**src/rtl/ocs_pkg.sv**
```systemverilog
// Shared encodings and default timing constants for the OCS slot scheduler
// and the controller top that instantiates it.
package ocs_pkg;

  typedef enum logic [1:0] {
    CMD_NONE  = 2'd0,
    CMD_START = 2'd1,
    CMD_SYNC  = 2'd2
  } cmd_type_e;

  typedef enum logic [2:0] {
    ST_IDLE   = 3'd0,
    ST_STABLE = 3'd1,
    ST_START  = 3'd2,
    ST_SLOT   = 3'd3,
    ST_CONFIG = 3'd4
  } ocs_state_e;

  localparam logic [31:0] OCS_SLOT_LEN_DEFAULT     = 32'h0000_04E2;
  localparam logic [31:0] OCS_CONFIG_DELAY_DEFAULT = 32'h0000_007D;

endpackage

```
**src/rtl/ocs_slot_scheduler_if.sv**
```systemverilog
// Command channel from the slot scheduler to the per-channel frame builder.
interface ocs_slot_scheduler_if #(
  parameter int P_SLOT_ID_W = 1
) ();
  // A command transfers on a cycle where cmd_valid and cmd_ready are both high;
  // the payload holds while valid is high and ready is low (except a SYNC overwrite).
  logic                   cmd_valid;
  logic                   cmd_ready;
  logic [1:0]             cmd_type;
  logic [P_SLOT_ID_W-1:0] cmd_slot_id;
  logic [31:0]            cmd_time;

  modport master (
    output cmd_valid, cmd_type, cmd_slot_id, cmd_time,
    input  cmd_ready
  );

  modport slave (
    input  cmd_valid, cmd_type, cmd_slot_id, cmd_time,
    output cmd_ready
  );
endinterface

```
**src/rtl/ocs_cmd_holdreg.sv**
```systemverilog
// Single-entry command register: a load while still holding an unaccepted
// entry replaces it and flags a drop.
module ocs_cmd_holdreg
  import ocs_pkg::*;
#(
  parameter int P_SLOT_ID_W = 1
) (
  input  logic                   clk_i,
  input  logic                   rst_ni,
  input  logic                   clear_i,
  input  logic                   load_i,
  input  logic [1:0]             load_type_i,
  input  logic [P_SLOT_ID_W-1:0] load_slot_i,
  input  logic [31:0]            load_time_i,
  input  logic                   ready_i,
  output logic                   valid_o,
  output logic [1:0]             type_o,
  output logic [P_SLOT_ID_W-1:0] slot_o,
  output logic [31:0]            time_o,
  output logic                   drop_o
);

  logic                   valid_q, valid_d;
  logic [1:0]             type_q, type_d;
  logic [P_SLOT_ID_W-1:0] slot_q, slot_d;
  logic [31:0]            time_q, time_d;

  always_comb begin
    valid_d = valid_q;
    type_d  = type_q;
    slot_d  = slot_q;
    time_d  = time_q;
    drop_o  = 1'b0;
    if (clear_i) begin
      valid_d = 1'b0;
      type_d  = CMD_NONE;
      slot_d  = '0;
      time_d  = '0;
    end else if (load_i) begin
      // An entry accepted on this same edge is not a drop.
      drop_o  = valid_q & ~ready_i;
      valid_d = 1'b1;
      type_d  = load_type_i;
      slot_d  = load_slot_i;
      time_d  = load_time_i;
    end else if (valid_q && ready_i) begin
      valid_d = 1'b0;
      type_d  = CMD_NONE;
      slot_d  = '0;
      time_d  = '0;
    end
  end

  always_ff @(posedge clk_i) begin
    if (!rst_ni) begin
      valid_q <= 1'b0;
      type_q  <= CMD_NONE;
      slot_q  <= '0;
      time_q  <= '0;
    end else begin
      valid_q <= valid_d;
      type_q  <= type_d;
      slot_q  <= slot_d;
      time_q  <= time_d;
    end
  end

  assign valid_o = valid_q;
  assign type_o  = type_q;
  assign slot_o  = slot_q;
  assign time_o  = time_q;

endmodule

```
**src/rtl/ocs_slot_scheduler.sv**
```systemverilog
// OCS time-slot master: waits for stable links, sends START, then runs the
// endless SLOT/CONFIG cycle and issues a SYNC at the start of each new slot.
module ocs_slot_scheduler
  import ocs_pkg::*;
#(
  parameter int          P_CHANNEL_NUM   = 8,
  parameter logic [31:0] P_STABLE_CYCLES = 32'd256,
  parameter logic [31:0] P_SLOT_LEN      = OCS_SLOT_LEN_DEFAULT,
  parameter logic [31:0] P_CONFIG_DELAY  = OCS_CONFIG_DELAY_DEFAULT,
  parameter int          P_SLOT_NUM      = 2,
  parameter int          P_SLOT_ID_W     = 1
) (
  input  logic                     i_clk,
  input  logic                     i_rst_n,
  input  logic [P_CHANNEL_NUM-1:0] i_link_ready,
  ocs_slot_scheduler_if.master     cmd,
  output logic [P_SLOT_ID_W-1:0]   o_slot_id,
  output logic                     o_slot_active,
  output logic                     o_link_lost,
  output logic [15:0]              o_sync_drop_cnt,
  output logic [2:0]               o_dbg_state
);

  localparam logic [2:0] S_IDLE   = ST_IDLE;
  localparam logic [2:0] S_STABLE = ST_STABLE;
  localparam logic [2:0] S_START  = ST_START;
  localparam logic [2:0] S_SLOT   = ST_SLOT;
  localparam logic [2:0] S_CONFIG = ST_CONFIG;

  logic [2:0]             state_q, state_d;
  logic [31:0]            cnt_q, cnt_d;
  logic [31:0]            time_q, time_d;
  logic [P_SLOT_ID_W-1:0] slot_id_q, slot_id_d;
  logic                   active_q, active_d;
  logic                   link_lost_q, link_lost_d;
  logic [15:0]            drop_cnt_q;

  logic                   all_ready;
  logic                   ld, clr, hold_drop;
  logic [1:0]             ld_type;
  logic [P_SLOT_ID_W-1:0] ld_slot;
  logic [31:0]            ld_time;

  assign all_ready = &i_link_ready;

  always_comb begin
    state_d     = state_q;
    cnt_d       = cnt_q;
    time_d      = time_q + 32'd1;
    slot_id_d   = slot_id_q;
    active_d    = active_q;
    link_lost_d = 1'b0;
    ld          = 1'b0;
    clr         = 1'b0;
    ld_type     = CMD_NONE;
    ld_slot     = '0;
    ld_time     = '0;
    case (state_q)
      S_IDLE: begin
        if (all_ready) begin
          state_d = S_STABLE;
          cnt_d   = '0;
        end
      end
      S_STABLE: begin
        if (!all_ready) begin
          state_d = S_IDLE;
        end else if (cnt_q == P_STABLE_CYCLES - 32'd1) begin
          state_d = S_START;
          ld      = 1'b1;
          ld_type = CMD_START;
        end else begin
          cnt_d = cnt_q + 32'd1;
        end
      end
      S_START, S_SLOT, S_CONFIG: begin
        // Link loss outranks the handshake and any phase boundary.
        if (!all_ready) begin
          state_d     = S_IDLE;
          link_lost_d = 1'b1;
          active_d    = 1'b0;
          slot_id_d   = '0;
          cnt_d       = '0;
          clr         = 1'b1;
        end else if (state_q == S_START) begin
          if (cmd.cmd_valid && cmd.cmd_ready) begin
            state_d   = S_SLOT;
            active_d  = 1'b1;
            slot_id_d = '0;
            cnt_d     = '0;
            time_d    = '0;
          end
        end else if (state_q == S_SLOT) begin
          if (cnt_q == P_SLOT_LEN - 32'd1) begin
            state_d   = S_CONFIG;
            active_d  = 1'b0;
            cnt_d     = '0;
            slot_id_d = (slot_id_q == P_SLOT_ID_W'(P_SLOT_NUM - 1)) ? '0
                                                                    : slot_id_q + P_SLOT_ID_W'(1);
          end else begin
            cnt_d = cnt_q + 32'd1;
          end
        end else begin
          if (cnt_q == P_CONFIG_DELAY - 32'd1) begin
            state_d  = S_SLOT;
            active_d = 1'b1;
            cnt_d    = '0;
            ld       = 1'b1;
            ld_type  = CMD_SYNC;
            ld_slot  = slot_id_q;
            ld_time  = time_d;
          end else begin
            cnt_d = cnt_q + 32'd1;
          end
        end
      end
      default: state_d = S_IDLE;
    endcase
  end

  always_ff @(posedge i_clk) begin
    if (!i_rst_n) begin
      state_q     <= S_IDLE;
      cnt_q       <= '0;
      time_q      <= '0;
      slot_id_q   <= '0;
      active_q    <= 1'b0;
      link_lost_q <= 1'b0;
      drop_cnt_q  <= '0;
    end else begin
      state_q     <= state_d;
      cnt_q       <= cnt_d;
      time_q      <= time_d;
      slot_id_q   <= slot_id_d;
      active_q    <= active_d;
      link_lost_q <= link_lost_d;
      if (hold_drop && drop_cnt_q != 16'hFFFF) drop_cnt_q <= drop_cnt_q + 16'd1;
    end
  end

  ocs_cmd_holdreg #(.P_SLOT_ID_W(P_SLOT_ID_W)) u_holdreg (
    .clk_i       (i_clk),
    .rst_ni      (i_rst_n),
    .clear_i     (clr),
    .load_i      (ld),
    .load_type_i (ld_type),
    .load_slot_i (ld_slot),
    .load_time_i (ld_time),
    .ready_i     (cmd.cmd_ready),
    .valid_o     (cmd.cmd_valid),
    .type_o      (cmd.cmd_type),
    .slot_o      (cmd.cmd_slot_id),
    .time_o      (cmd.cmd_time),
    .drop_o      (hold_drop)
  );

  assign o_slot_id       = slot_id_q;
  assign o_slot_active   = active_q;
  assign o_link_lost     = link_lost_q;
  assign o_sync_drop_cnt = drop_cnt_q;
  assign o_dbg_state     = state_q;

endmodule

```
**src/flat_wrapper.sv**
```systemverilog
// flat-port wrapper written by rule: the top's interface ports become plain ports
module ocs_slot_scheduler_flat import ocs_pkg::*;
#(
  parameter int          P_CHANNEL_NUM   = 8,
  parameter logic [31:0] P_STABLE_CYCLES = 32'd256,
  parameter logic [31:0] P_SLOT_LEN      = OCS_SLOT_LEN_DEFAULT,
  parameter logic [31:0] P_CONFIG_DELAY  = OCS_CONFIG_DELAY_DEFAULT,
  parameter int          P_SLOT_NUM      = 2,
  parameter int          P_SLOT_ID_W     = 1
)
  (i_clk, i_rst_n, i_link_ready, o_slot_id, o_slot_active, o_link_lost, o_sync_drop_cnt, o_dbg_state, cmd_cmd_valid, cmd_cmd_type, cmd_cmd_slot_id, cmd_cmd_time, cmd_cmd_ready);
  ocs_slot_scheduler_if #(.P_SLOT_ID_W(P_SLOT_ID_W)) cmd_i ();
  input  logic i_clk;
  input  logic i_rst_n;
  input  logic [P_CHANNEL_NUM-1:0] i_link_ready;
  output logic [P_SLOT_ID_W-1:0] o_slot_id;
  output logic o_slot_active;
  output logic o_link_lost;
  output logic [15:0] o_sync_drop_cnt;
  output logic [2:0] o_dbg_state;
  output wire logic [$bits(cmd_i.cmd_valid)-1:0] cmd_cmd_valid;
  output wire logic [$bits(cmd_i.cmd_type)-1:0] cmd_cmd_type;
  output wire logic [$bits(cmd_i.cmd_slot_id)-1:0] cmd_cmd_slot_id;
  output wire logic [$bits(cmd_i.cmd_time)-1:0] cmd_cmd_time;
  input wire logic [$bits(cmd_i.cmd_ready)-1:0] cmd_cmd_ready;
  assign cmd_cmd_valid = cmd_i.cmd_valid;
  assign cmd_cmd_type = cmd_i.cmd_type;
  assign cmd_cmd_slot_id = cmd_i.cmd_slot_id;
  assign cmd_cmd_time = cmd_i.cmd_time;
  assign cmd_i.cmd_ready = cmd_cmd_ready;
  ocs_slot_scheduler #(.P_CHANNEL_NUM(P_CHANNEL_NUM), .P_STABLE_CYCLES(P_STABLE_CYCLES), .P_SLOT_LEN(P_SLOT_LEN), .P_CONFIG_DELAY(P_CONFIG_DELAY), .P_SLOT_NUM(P_SLOT_NUM), .P_SLOT_ID_W(P_SLOT_ID_W)) u_core (.i_clk(i_clk), .i_rst_n(i_rst_n), .i_link_ready(i_link_ready), .cmd(cmd_i), .o_slot_id(o_slot_id), .o_slot_active(o_slot_active), .o_link_lost(o_link_lost), .o_sync_drop_cnt(o_sync_drop_cnt), .o_dbg_state(o_dbg_state));
endmodule
```
**config.mk**
```make
export PLATFORM = asap7
export DESIGN_NAME = ocs_slot_scheduler_flat
export DESIGN_NICKNAME = d
export VERILOG_FILES = /design/src/rtl/ocs_pkg.sv /design/src/rtl/ocs_slot_scheduler_if.sv /design/src/rtl/ocs_cmd_holdreg.sv /design/src/rtl/ocs_slot_scheduler.sv /design/src/flat_wrapper.sv
export SDC_FILE = /design/constraint.sdc
export NUM_CORES = 1
export LEC_CHECK = 0
export BUFFER_PORTS_ARGS = -buffer_cell BUFx2_ASAP7_75t_R
export CAP_MARGIN = 20
export CORE_ASPECT_RATIO = 1.4
export CORE_UTILIZATION = 45
export CORNER = BC
export DETAILED_ROUTE_END_ITERATION = 6
export PLACE_DENSITY_LB_ADDON = 0.2
export SETUP_SLACK_MARGIN = 15.0
export SKIP_LAST_GASP = 1
export SLEW_MARGIN = 20
export SYNTH_ARGS = -nofsm -noshare
export SYNTH_HDL_FRONTEND = slang
export SYNTH_SLANG_ARGS = --single-unit
```
**constraint.sdc**
```tcl
# times in ps, capacitances in fF
create_clock -name i_clk -period 630 [get_ports i_clk]
set_input_delay 126 -clock i_clk [delete_from_list [all_inputs] [get_ports i_clk]]
set_output_delay 126 -clock i_clk [all_outputs]
set_load 2 [all_outputs]
```
==> results of run 1 <==
-- path summary, 6_finish.rpt --
check,start,to
setup / recovery,u_core.cnt_q[9],u_core.u_holdreg.time_o[9]
hold / removal,u_core.u_holdreg.time_o[29],u_core.u_holdreg.time_o[29]
setup reg to reg,u_core.cnt_q[9],u_core.u_holdreg.time_o[9]
hold reg to reg,u_core.u_holdreg.time_o[29],u_core.u_holdreg.time_o[29]
-- kinds of logic after synthesis --
group | Yosys count | synth area share (%)
and+or+nand+nor | 293 | 30.23
AOI/OAI and AO/OA | 134 | 18.11
DFF | 122 | 39.34
buffers and inverters | 121 | 7.030
xor gates and xnor gates | 29 | 5.144
adders and majority gates | 1 | 0.1451
-- state kept, by name, summed over array words and instances (netlist names) --
name / flops
u_core.cnt_q: 32
u_core.time_q: 32
u_core.u_holdreg.time_o: 32
u_core.o_sync_drop_cnt: 16
u_core.o_dbg_state: 3
u_core.u_holdreg.type_o: 2
u_core.o_link_lost: 1
u_core.o_slot_active: 1
u_core.o_slot_id: 1
u_core.u_holdreg.slot_o: 1
u_core.u_holdreg.valid_o: 1
-- power groups by stage --
stage | sequential, mW | clock (mW) | combinational [mW]
finish | 0.296 | 0.349 | 0.0263
global placement | 0.304 | 0 | 0.0241
detailed placement | 0.305 | 0 | 0.0265
floorplan | 0.304 | 0 | 0.0232
CTS | 0.296 | 0.353 | 0.0265
global route | 0.296 | 0.363 | 0.0277
-- area by class of cell --
class,count,area [µm²]
well taps,122,3.558
clock inverters,3,0.2624
fillers,995,94.16
inverters,90,3.937
flip-flops and latches,122,35.58
repair buffers,71,5.424
clock buffers,27,5.147
multi-input cells,457,48.49
-- critical path, delay by kind of cell, from the launching register on --
kind	cells	cell delay, ps
DFF	1	49
AOI/OAI and AO/OA	1	19
buffers and inverters	1	42
and+or+nand+nor	6	228
-- cells in the final DEF, fill, tap and decap left out, drive strengths merged, types with 19 or more instances in the layout --
| master | synthesis | final |
|---|---|---|
| DFFHQN | 122 | 122 |
| BUF | 31 | 98 |
| INV | 90 | 93 |
| AND2 | 86 | 86 |
| NOR2 | 52 | 52 |
| OA21 | 44 | 44 |
| OR3 | 39 | 39 |
| AND3 | 33 | 33 |
| OAI21 | 26 | 26 |
| OA211 | 19 | 19 |
-- layer usage --
| metal | routed length [µm] | GRT usage [%] | share of wire, % | vias up |
|---|---|---|---|---|
| M1 | - | - | - | 2493 |
| M2 | 651 | 16.76 | 40 | 3204 |
| M3 | 856 | 17.06 | 52 | 208 |
| M4 | 83 | 1.974 | 5.1 | 54 |
| M5 | 45 | 2.598 | 2.7 | 0 |
| M6 | 0 | 0 | 0 | 0 |
| M7 | 0 | 0 | 0 | - |
-- stage by stage --
| step | hold slack, ps | power [mW] |
|---|---|---|
| 2_1_floorplan | 45.97 | 0.3270 |
| 3_3_place_gp | 46.11 | 0.3285 |
| 3_5_place_dp | 46.06 | 0.3310 |
| 4_1_cts | 46.61 | 0.6756 |
| 5_1_grt | 47.60 | 0.6863 |
| 6_report | 46.24 | 0.6709 |
==> out/metrics.csv, run 1 <==
stage,metric,value,unit
grt,number of global-route vias before repair,5788,
power_and_ir_drop,leakage dissipation,67.67,nW
logic_synthesis,most frequent cells after synthesis,"122 x DFFHQNx1, 90 x INVx1, 86 x AND2x2, 52 x NOR2x1, 44 x OA21x2",
critical_path,CP arrival,416,ps
floorplanning,Core Region,196.6,µm²
detailed_routing,initial drt markers,125,
grt,first-pass GRT wire length,2.709,mm
worst_hold_path,Hold Path Cell Cnt,2,
placed_design,dpl ws,209.2,ps
flow_run,MaxCap Viol Count,0,
critical_path,CP dominant cell by count,AND5x1,
cts,Worst-path clk slew,12,ps
logic_synthesis,synthesized area,90.43,µm²
layout,fin area,102.4,µm²
cts,Num Clock Sinks,122,
logic_synthesis,Ys Warns,1,
detailed_routing,Pre-Repair DR Iteration Count,3,
power_and_ir_drop,Clk network pwr share,52.0,%
worst_hold_path,Worst Hold Class,register to register,
logic_synthesis,post-synth cell types,35,
layout,layout cell share with drive strength beyond 1,40.65,%
floorplanning,# IOs,69,
cts,later-pin clock latency in the skew report,62,ps
timing,Slew HR,54.57,%
cts,H-tree Lvls,4,
timing,Setup TNS,0,ps
cts,root buf cell,BUFx4,
floorplanning,# rows,61,
power_and_ir_drop,Sequential Power Share,44.1,%
power_and_ir_drop,Comb power frac,3.9,%
cts,# hold bufs at CTS,0,
timing,endpoints failing setup,0,
detailed_routing,Post-DRT Antenna Nets,0,
power_and_ir_drop,P_sw,0.1405,mW
critical_path,cells on worst reg2reg path,8,
timing,Hold Fails Final Rpt,0,
timing,Final Slew Violations,0,
logic_synthesis,synthesized area per cell,0.1292,µm²
layout,n_diodes,0,
layout,Finished Core Util,52.10,%
detailed_routing,via count,5959,
critical_path,R2R Setup Slk,269,ps
floorplanning,initial core utilization,46.01,%
placed_design,DP HPWL,1.201,mm
logic_synthesis,post-synthesis cell count,700,
cts,# resized after CTS,0,
timing,RSZ-0062 raised after global routing,false,
placed_design,placed inst area,96.99,µm²
logic_synthesis,"Seq/Total Area, Yosys",39.34,%
logic_synthesis,cell taking the most area after synthesis,DFFHQNx1,
outcome,status,"finished, final reports clean",
detailed_routing,final WL,1.637,mm
grt,GRT Overall Usage,7.924,%
critical_path,Worst EP required,685,ps
timing,Fmax,2774,MHz
cts,Post-CTS Setup Bufs,0,
logic_synthesis,"FFs w/ async S/R, synth",0,%
timing,Tcrit/Tclk final,57.23,%
layout,Nets,770,
critical_path,WS Path Type,register to register,
logic_synthesis,area share of the largest cell type after synthesis,39.34,%
critical_path,endpoint class of the critical path,register,
power_and_ir_drop,PwrDens,6552,mW/mm²
floorplanning,die outline area,262.4,µm²
grt,GRT overflow,0,
critical_path,CP startpoint kind,register,
timing,post-route setup slack,269.5,ps
logic_synthesis,ranking of synthesized cells by area,"DFFHQNx1 39%, AND2x2 8.3%, NOR2x1 5.0%, OA21x2 5.0%, INVx1 4.4%",
critical_path,"slowest stage cell, crit path",OR3x1,
timing,Least-Margin Pin Slew,145.4,ps
timing,clk_skew,4.102,ps
power_and_ir_drop,worst vdd rail ir drop,2663,µV
grt,pin count of the biggest net entering global routing,38,
critical_path,crit-path max cell delay,57,ps
logic_synthesis,net count after synthesis,711,
placed_design,RePlAce Congestion,0.5263,
logic_synthesis,Synth Flop Type,DFFHQNx1,
layout,area added between synthesis and finish,13.24,%
power_and_ir_drop,Internal Power,0.5303,mW
cts,TritonCTS clock tree,done,
detailed_routing,Wirelength per Cell,1.835,µm
cts,CTS max path bufs,2,
placed_design,Port Buffer Count,68,
critical_path,CP max FO,26,
detailed_routing,DRC Markers,0,
critical_path,crit path cell chain,AND5x1 > AND4x1 > AND5x1 > AND3x2 > OR3x1 > BUFx3 > NOR2x1 > OA21x2,
placed_design,placed cell count,862,
floorplanning,Die Y-Extent,18.77,µm
cts,total CTS buffers,17,
detailed_routing,vias per cell,6.680,
power_and_ir_drop,sw frac,20.95,%
timing,minimum clock period,360.5,ps
logic_synthesis,#FFs+latches synth,122,
layout,final cell count without fillers,892,
floorplanning,Die W,13.98,µm
logic_synthesis,"count leader, synth",DFFHQNx1,
(Power assumes the default switching activity.)
==> run 2, diff against run 1 <==
Clock period 630 ps to 310 ps, I/O delays scaled along.
==> run 2 against run 1 <==
Effect of this change: count of clock-buffer cells in the layout rose by 1; total power rose by 120%; critical path depth fell by 1; clock power rose by 130%; core utilization rose by 1.1 points; clock skew rose by 7.4 ps.
==> out/metrics.csv, run 2 (same netlist as run 1, synthesis figures left out) <==
stage,metric,value,unit,change
outcome,status,"finished, final reports clean",,unchanged
critical_path,crit-path max cell delay,45,ps,was 57 ps
critical_path,CP arrival,343,ps,was 416 ps
detailed_routing,M2 WL,630,µm,was 651 µm
layout,Nets,784,,was 770
timing,Fmax,3495,MHz,was 2774 MHz
detailed_routing,final WL,1.715,mm,was 1.637 mm
timing,Setup TNS,0,ps,unchanged
timing,minimum clock period,286.1,ps,was 360.5 ps
critical_path,WS Path Type,register to register,,unchanged
detailed_routing,initial drt markers,94,,was 125
detailed_routing,Post-DRT Antenna Nets,0,,unchanged
timing,clk_skew,11.52,ps,was 4.102 ps
cts,later-pin clock latency in the skew report,67,ps,was 62 ps
cts,# resized after CTS,0,,unchanged
timing,RSZ-0062 raised after global routing,false,,unchanged
detailed_routing,Wirelength per Cell,1.889,µm,was 1.835 µm
detailed_routing,DRC Markers,0,,unchanged
power_and_ir_drop,PwrDens,13940,mW/mm²,was 6552 mW/mm²
layout,area added between synthesis and finish,15.64,%,was 13.24%
grt,GRT Overall Usage,8.249,%,was 7.924%
cts,# hold bufs at CTS,0,,unchanged
power_and_ir_drop,leakage dissipation,69.83,nW,was 67.67 nW
floorplanning,die outline area,262.4,µm²,unchanged
critical_path,CP dominant cell by count,AND5x1,,unchanged
cts,Num Clock Sinks,122,,unchanged
layout,n_diodes,0,,unchanged
grt,first-pass GRT wire length,2.823,mm,was 2.709 mm
placed_design,DP HPWL,1.274,mm,was 1.201 mm
timing,Hold Fails Final Rpt,0,,unchanged
layout,most frequent cells in the layout,"122 x DFFHQNx1, 90 x INVx1, 86 x AND2x2, 70 x BUFx2, 52 x NOR2x1",,"was 122 x DFFHQNx1, 90 x INVx1, 86 x AND2x2, 72 x BUFx2, 52 x NOR2x1"
grt,GRT overflow,0,,unchanged
timing,Slew HR,71.35,%,was 54.57%
timing,Tcrit/Tclk final,92.30,%,was 57.23%
critical_path,CP startpoint kind,register,,unchanged
detailed_routing,via count,6247,,was 5959
layout,Filler Cell Count,1026,,was 995
floorplanning,# rows,61,,unchanged
cts,root buf cell,BUFx4,,unchanged
floorplanning,Die Y-Extent,18.77,µm,unchanged
floorplanning,initial core utilization,46.01,%,unchanged
placed_design,dpl ws,22.27,ps,was 209.2 ps
power_and_ir_drop,Final Power,1.458,mW,was 0.6709 mW
timing,Final Slew Violations,0,,unchanged
placed_design,RePlAce Congestion,0.5331,,was 0.5263
worst_hold_path,Worst Hold Class,input pin to register,,was register to register
detailed_routing,M3 wire len,927,µm,was 856 µm
grt,pin count of the biggest net entering global routing,28,,was 38
timing,Least-Margin Pin Slew,91.67,ps,was 145.4 ps
critical_path,CP max FO,27,,was 26
cts,Post-CTS Setup Bufs,0,,unchanged
detailed_routing,Pre-Repair DR Iteration Count,4,,was 3
floorplanning,Core Region,196.6,µm²,unchanged
grt,number of global-route vias before repair,6020,,was 5788
critical_path,endpoint class of the critical path,register,,unchanged
power_and_ir_drop,worst vdd rail ir drop,5861,µV,was 2663 µV
cts,total CTS buffers,17,,unchanged
cts,H-tree Lvls,4,,unchanged
floorplanning,Die W,13.98,µm,unchanged
detailed_routing,vias per cell,6.880,,was 6.680
flow_run,MaxCap Viol Count,0,,unchanged
critical_path,Worst EP required,367,ps,was 685 ps
timing,endpoints failing setup,0,,unchanged
cts,CTS max path bufs,2,,unchanged
layout,"most common cell after layout, fill and taps aside",DFFHQNx1,,unchanged
layout,Finished Core Util,53.20,%,was 52.10%
detailed_routing,M4 wire length,109,µm,was 83 µm
floorplanning,# IOs,69,,unchanged
cts,TritonCTS clock tree,done,,unchanged
critical_path,"slowest stage cell, crit path",DFFHQNx1,,was OR3x1
cts,Worst-path clk slew,11,ps,was 12 ps
critical_path,crit path cell chain,AND4x1 > AND5x1 > AND5x1 > NOR3x1 > OR3x1 > OA21x2 > OA211x2,,was AND5x1 > AND4x1 > AND5x1 > AND3x2 > OR3x1 > BUFx3 > NOR2x1 > OA21x2
layout,layout cell share with drive strength beyond 1,41.86,%,was 40.65%
timing,post-route setup slack,23.88,ps,was 269.5 ps
placed_design,Port Buffer Count,68,,unchanged
-- run 2: cell count changes in the layout (fill, tap and decap cells not counted), sizes merged --
cell | before | now
CKINVDC | 0 | 1
BUF | 98 | 113
-- run 2: report_power, final --
group	internal, mW	switching, mW	total, mW
Clock	0.540	0.263	0.803
Sequential	0.597	0.00275	0.600
Combinational	0.0169	0.0380	0.0550
-- run 2: final timing paths --
check	from	slack (ps)	cells after the start	to
setup reg to reg	u_core.cnt_q[17]	24	7	u_core.cnt_q[13]
hold / removal	cmd_cmd_ready	26	3	u_core.u_holdreg.valid_o
hold reg to reg	u_core.u_holdreg.time_o[29]	47	2	u_core.u_holdreg.time_o[29]
setup / recovery	u_core.cnt_q[17]	24	7	u_core.cnt_q[13]
-- run 2: layer usage --
layer | vias to the layer above | GRT usage (%) | share of wire (%)
M7 | - | 0 | 0
M6 | 0 | 0 | 0
M5 | 0 | 2.629 | 2.7
M4 | 61 | 2.354 | 6.4
M3 | 296 | 18.54 | 54
M2 | 3367 | 16.34 | 37
M1 | 2523 | - | -
-- run 2: through the flow --
stage	instance area [µm²]	std cells	hold slack (ps)
final	104.6	908	26.44
after global routing	104.6	908	25.26
after CTS	104.6	908	30.24
after detailed placement	98.12	876	46.89
after global placement	98.12	876	46.30
after floorplan	90.43	700	45.97
-- run 2: area by class of cell --
cell class | instances | area (µm²) | share of cell area [%]
clock inverter | 4 | 0.5686 | 0.5438
clock buffer | 28 | 5.876 | 5.619
multi-input combinational | 457 | 48.49 | 46.37
tap | 122 | 3.558 | 3.402
inverter | 90 | 3.937 | 3.765
timing repair buffer | 85 | 6.561 | 6.274
sequential | 122 | 35.58 | 34.02
-- run 2: critical path, delay by kind of cell (launching register included) --
kind,cells,cell delay [ps]
AND/OR/NAND/NOR,5,143
AO/OA/AOI/OAI,2,87
flip-flops,1,45
==> run 3, diff against run 2 <==
Settings changed: PLACE_DENSITY set to 0.68, PLACE_DENSITY_LB_ADDON 0.2 to unset, RECOVER_POWER set to 25.
==> run 3 against run 2 <==
Effect of this change: register-to-register slack gained 7 ps; total power shrank 2.5%; first-iteration DRC count grew 36%; final cell count shrank 0.33%; routed wire length shrank 5.1%; via count shrank 1.6%; critical path depth is the same; clock skew shrank 7.4 ps; sequential cell count is the same; die area is the same; largest cell class unchanged.
==> out/metrics.csv, run 3 (same netlist as run 1, synthesis figures left out) <==
stage,metric,value,unit,change
placed_design,Port Buffer Count,68,,unchanged
critical_path,cells on worst reg2reg path,7,,unchanged
timing,Hold Fails Final Rpt,0,,unchanged
power_and_ir_drop,Clk network pwr share,53.8,%,was 55.1%
timing,minimum clock period,279.3,ps,was 286.1 ps
floorplanning,initial core utilization,46.01,%,unchanged
grt,pin count of the biggest net entering global routing,28,,unchanged
floorplanning,die outline area,262.4,µm²,unchanged
critical_path,r2r startpoint,u_core.time_q[1],,was u_core.cnt_q[17]
critical_path,CP startpoint,u_core.time_q[1],,was u_core.cnt_q[17]
power_and_ir_drop,worst vdd rail ir drop,4677,µV,was 5861 µV
detailed_routing,Post-DRT Antenna Nets,0,,unchanged
cts,later-pin clock latency in the skew report,62,ps,was 67 ps
power_and_ir_drop,PwrDens,13650,mW/mm²,was 13940 mW/mm²
detailed_routing,Wirelength per Cell,1.799,µm,was 1.889 µm
critical_path,WS Path Type,register to register,,unchanged
floorplanning,# rows,61,,unchanged
layout,layout cell share with drive strength beyond 1,41.63,%,was 41.86%
placed_design,placed cell count,875,,was 876
worst_hold_path,Worst Hold Class,input pin to register,,unchanged
power_and_ir_drop,Internal Power,1.137,mW,was 1.154 mW
detailed_routing,via count,6148,,was 6247
worst_hold_path,Hold Path Cell Cnt,3,,unchanged
layout,fin area,104.1,µm²,was 104.6 µm²
layout,register area,35.58,µm²,unchanged
floorplanning,Die Y-Extent,18.77,µm,unchanged
critical_path,R2R Setup Slk,31,ps,was 24 ps
detailed_routing,final WL,1.628,mm,was 1.715 mm
cts,total CTS buffers,17,,unchanged
grt,first-pass GRT wire length,2.681,mm,was 2.823 mm
detailed_routing,initial drt markers,128,,was 94
timing,Tcrit/Tclk final,90.09,%,was 92.30%
grt,GRT overflow,0,,unchanged
critical_path,CP arrival,331,ps,was 343 ps
power_and_ir_drop,P_sw,0.2841,mW,was 0.3037 mW
placed_design,RePlAce Congestion,0.5263,,was 0.5331
power_and_ir_drop,Comb power frac,4.0,%,was 3.8%
layout,most frequent cells in the layout,"122 x DFFHQNx1, 90 x INVx1, 86 x AND2x2, 71 x BUFx2, 52 x NOR2x1",,"was 122 x DFFHQNx1, 90 x INVx1, 86 x AND2x2, 70 x BUFx2, 52 x NOR2x1"
critical_path,Crit Reg-Reg Endpoint,u_core.u_holdreg.time_o[26],,was u_core.cnt_q[13]
critical_path,endpoint class of the critical path,register,,unchanged
cts,Post-CTS Setup Bufs,0,,unchanged
worst_hold_path,Worst Hold Launch,cmd_cmd_ready,,unchanged
floorplanning,Die W,13.98,µm,unchanged
timing,RSZ-0062 raised after global routing,false,,unchanged
cts,root buf cell,BUFx4,,unchanged
cts,CTS max path bufs,2,,unchanged
outcome,status,"finished, final reports clean",,unchanged
timing,endpoints failing setup,0,,unchanged
placed_design,DP HPWL,1.217,mm,was 1.274 mm
cts,Worst-path clk slew,11,ps,about the same
detailed_routing,DRC Markers,0,,unchanged
timing,Least-Margin Pin Slew,72.09,ps,was 91.67 ps
cts,# hold bufs at CTS,0,,unchanged
grt,number of global-route vias before repair,5984,,was 6020
critical_path,"slowest stage cell, crit path",DFFHQNx1,,unchanged
timing,Setup TNS,0,ps,unchanged
critical_path,CP startpoint kind,register,,unchanged
layout,"most common cell after layout, fill and taps aside",DFFHQNx1,,unchanged
floorplanning,Core Region,196.6,µm²,unchanged
critical_path,crit-path max cell delay,46,ps,was 45 ps
layout,final cell count without fillers,905,,was 908
cts,H-tree Lvls,4,,unchanged
floorplanning,# IOs,69,,unchanged
timing,worst hold margin,31.84,ps,was 26.44 ps
critical_path,CP max FO,7,,was 27
layout,Multi-input gate area,48.49,µm²,unchanged
cts,# resized after CTS,0,,unchanged
layout,n_diodes,0,,unchanged
detailed_routing,Pre-Repair DR Iteration Count,3,,was 4
cts,Num Clock Sinks,122,,unchanged
timing,Fmax,3581,MHz,was 3495 MHz
detailed_routing,vias per cell,6.793,,was 6.880
grt,GRT Overall Usage,7.819,%,was 8.249%
layout,Filler Cell Count,1017,,was 1026
flow_run,MaxCap Viol Count,0,,unchanged
cts,TritonCTS clock tree,done,,unchanged
layout,Nets,783,,was 784
power_and_ir_drop,leakage dissipation,69.66,nW,was 69.83 nW
placed_design,placed inst area,98.21,µm²,was 98.12 µm²
timing,Final Slew Violations,0,,unchanged
layout,area added between synthesis and finish,15.12,%,was 15.64%
critical_path,crit path cell chain,OR4x2 > OR4x2 > OR4x1 > OR4x1 > OR2x2 > XOR2x2 > AO32x1,,was AND4x1 > AND5x1 > AND5x1 > NOR3x1 > OR3x1 > OA21x2 > OA211x2
critical_path,Worst EP required,361,ps,was 367 ps
worst_hold_path,"Endpoint, Worst Hold",u_core.u_holdreg.valid_o,,unchanged
power_and_ir_drop,sw frac,19.99,%,was 20.83%
timing,Slew HR,77.47,%,was 71.35%
timing,clk_skew,4.139,ps,was 11.52 ps
power_and_ir_drop,Sequential Power Share,42.3,%,was 41.2%
-- run 3: worst max-delay path by stage --
stage / cells past startpoint / to
4_1_cts: 7 / u_core.u_holdreg.time_o[26]
3_5_place_dp: 7 / u_core.u_holdreg.time_o[26]
2_1_floorplan: 8 / u_core.u_holdreg.time_o[26]
3_3_place_gp: 7 / u_core.u_holdreg.time_o[26]
5_1_grt: 7 / u_core.u_holdreg.time_o[26]
6_report: 7 / u_core.u_holdreg.time_o[26]
-- run 3: routing by layer --
| layer | wire (µm) | vias to the layer above | track usage [%] |
|---|---|---|---|
| M1 | - | 2519 | - |
| M2 | 613 | 3347 | 15.49 |
| M3 | 878 | 233 | 17.42 |
| M4 | 94 | 49 | 2.278 |
| M5 | 41 | 0 | 2.645 |
| M6 | 0 | 0 | 0 |
| M7 | 0 | - | 0 |
-- run 3: stage by stage --
step / power, mW / utilization (%) / setup slack (ps)
finish: 1.421 / 52.96 / 30.72
detailed placement: 0.6746 / 49.97 / 27.49
global route: 1.448 / 52.96 / 24.20
CTS: 1.428 / 52.96 / 30.30
global placement: 0.6740 / 49.97 / 30.18
floorplan: 0.6646 / - / 34.07
-- run 3: cell type report --
| class | count | area share (%) |
|---|---|---|
| clock buffers | 28 | 5.518 |
| clock inverters | 2 | 0.1401 |
| inverters | 90 | 3.782 |
| multi-input cells | 457 | 46.58 |
| flip-flops and latches | 122 | 34.17 |
| well taps | 122 | 3.417 |
| repair buffers | 84 | 6.387 |
-- run 3: power groups by stage --
stage,Sequential (mW),Combinational (mW),Clock (mW)
floorplan,0.617,0.0471,0
global route,0.600,0.0586,0.789
CTS,0.601,0.0564,0.770
detailed placement,0.618,0.0562,0
finish,0.601,0.0562,0.764
global placement,0.618,0.0557,0
-- run 3: worst max-delay path, delay by kind of cell, from the launching register on --
family,cells,cell delay (ps)
AOI/OAI and AO/OA,1,17
xor gates and xnor gates,1,24
DFF,1,46
and+or+nand+nor,5,180
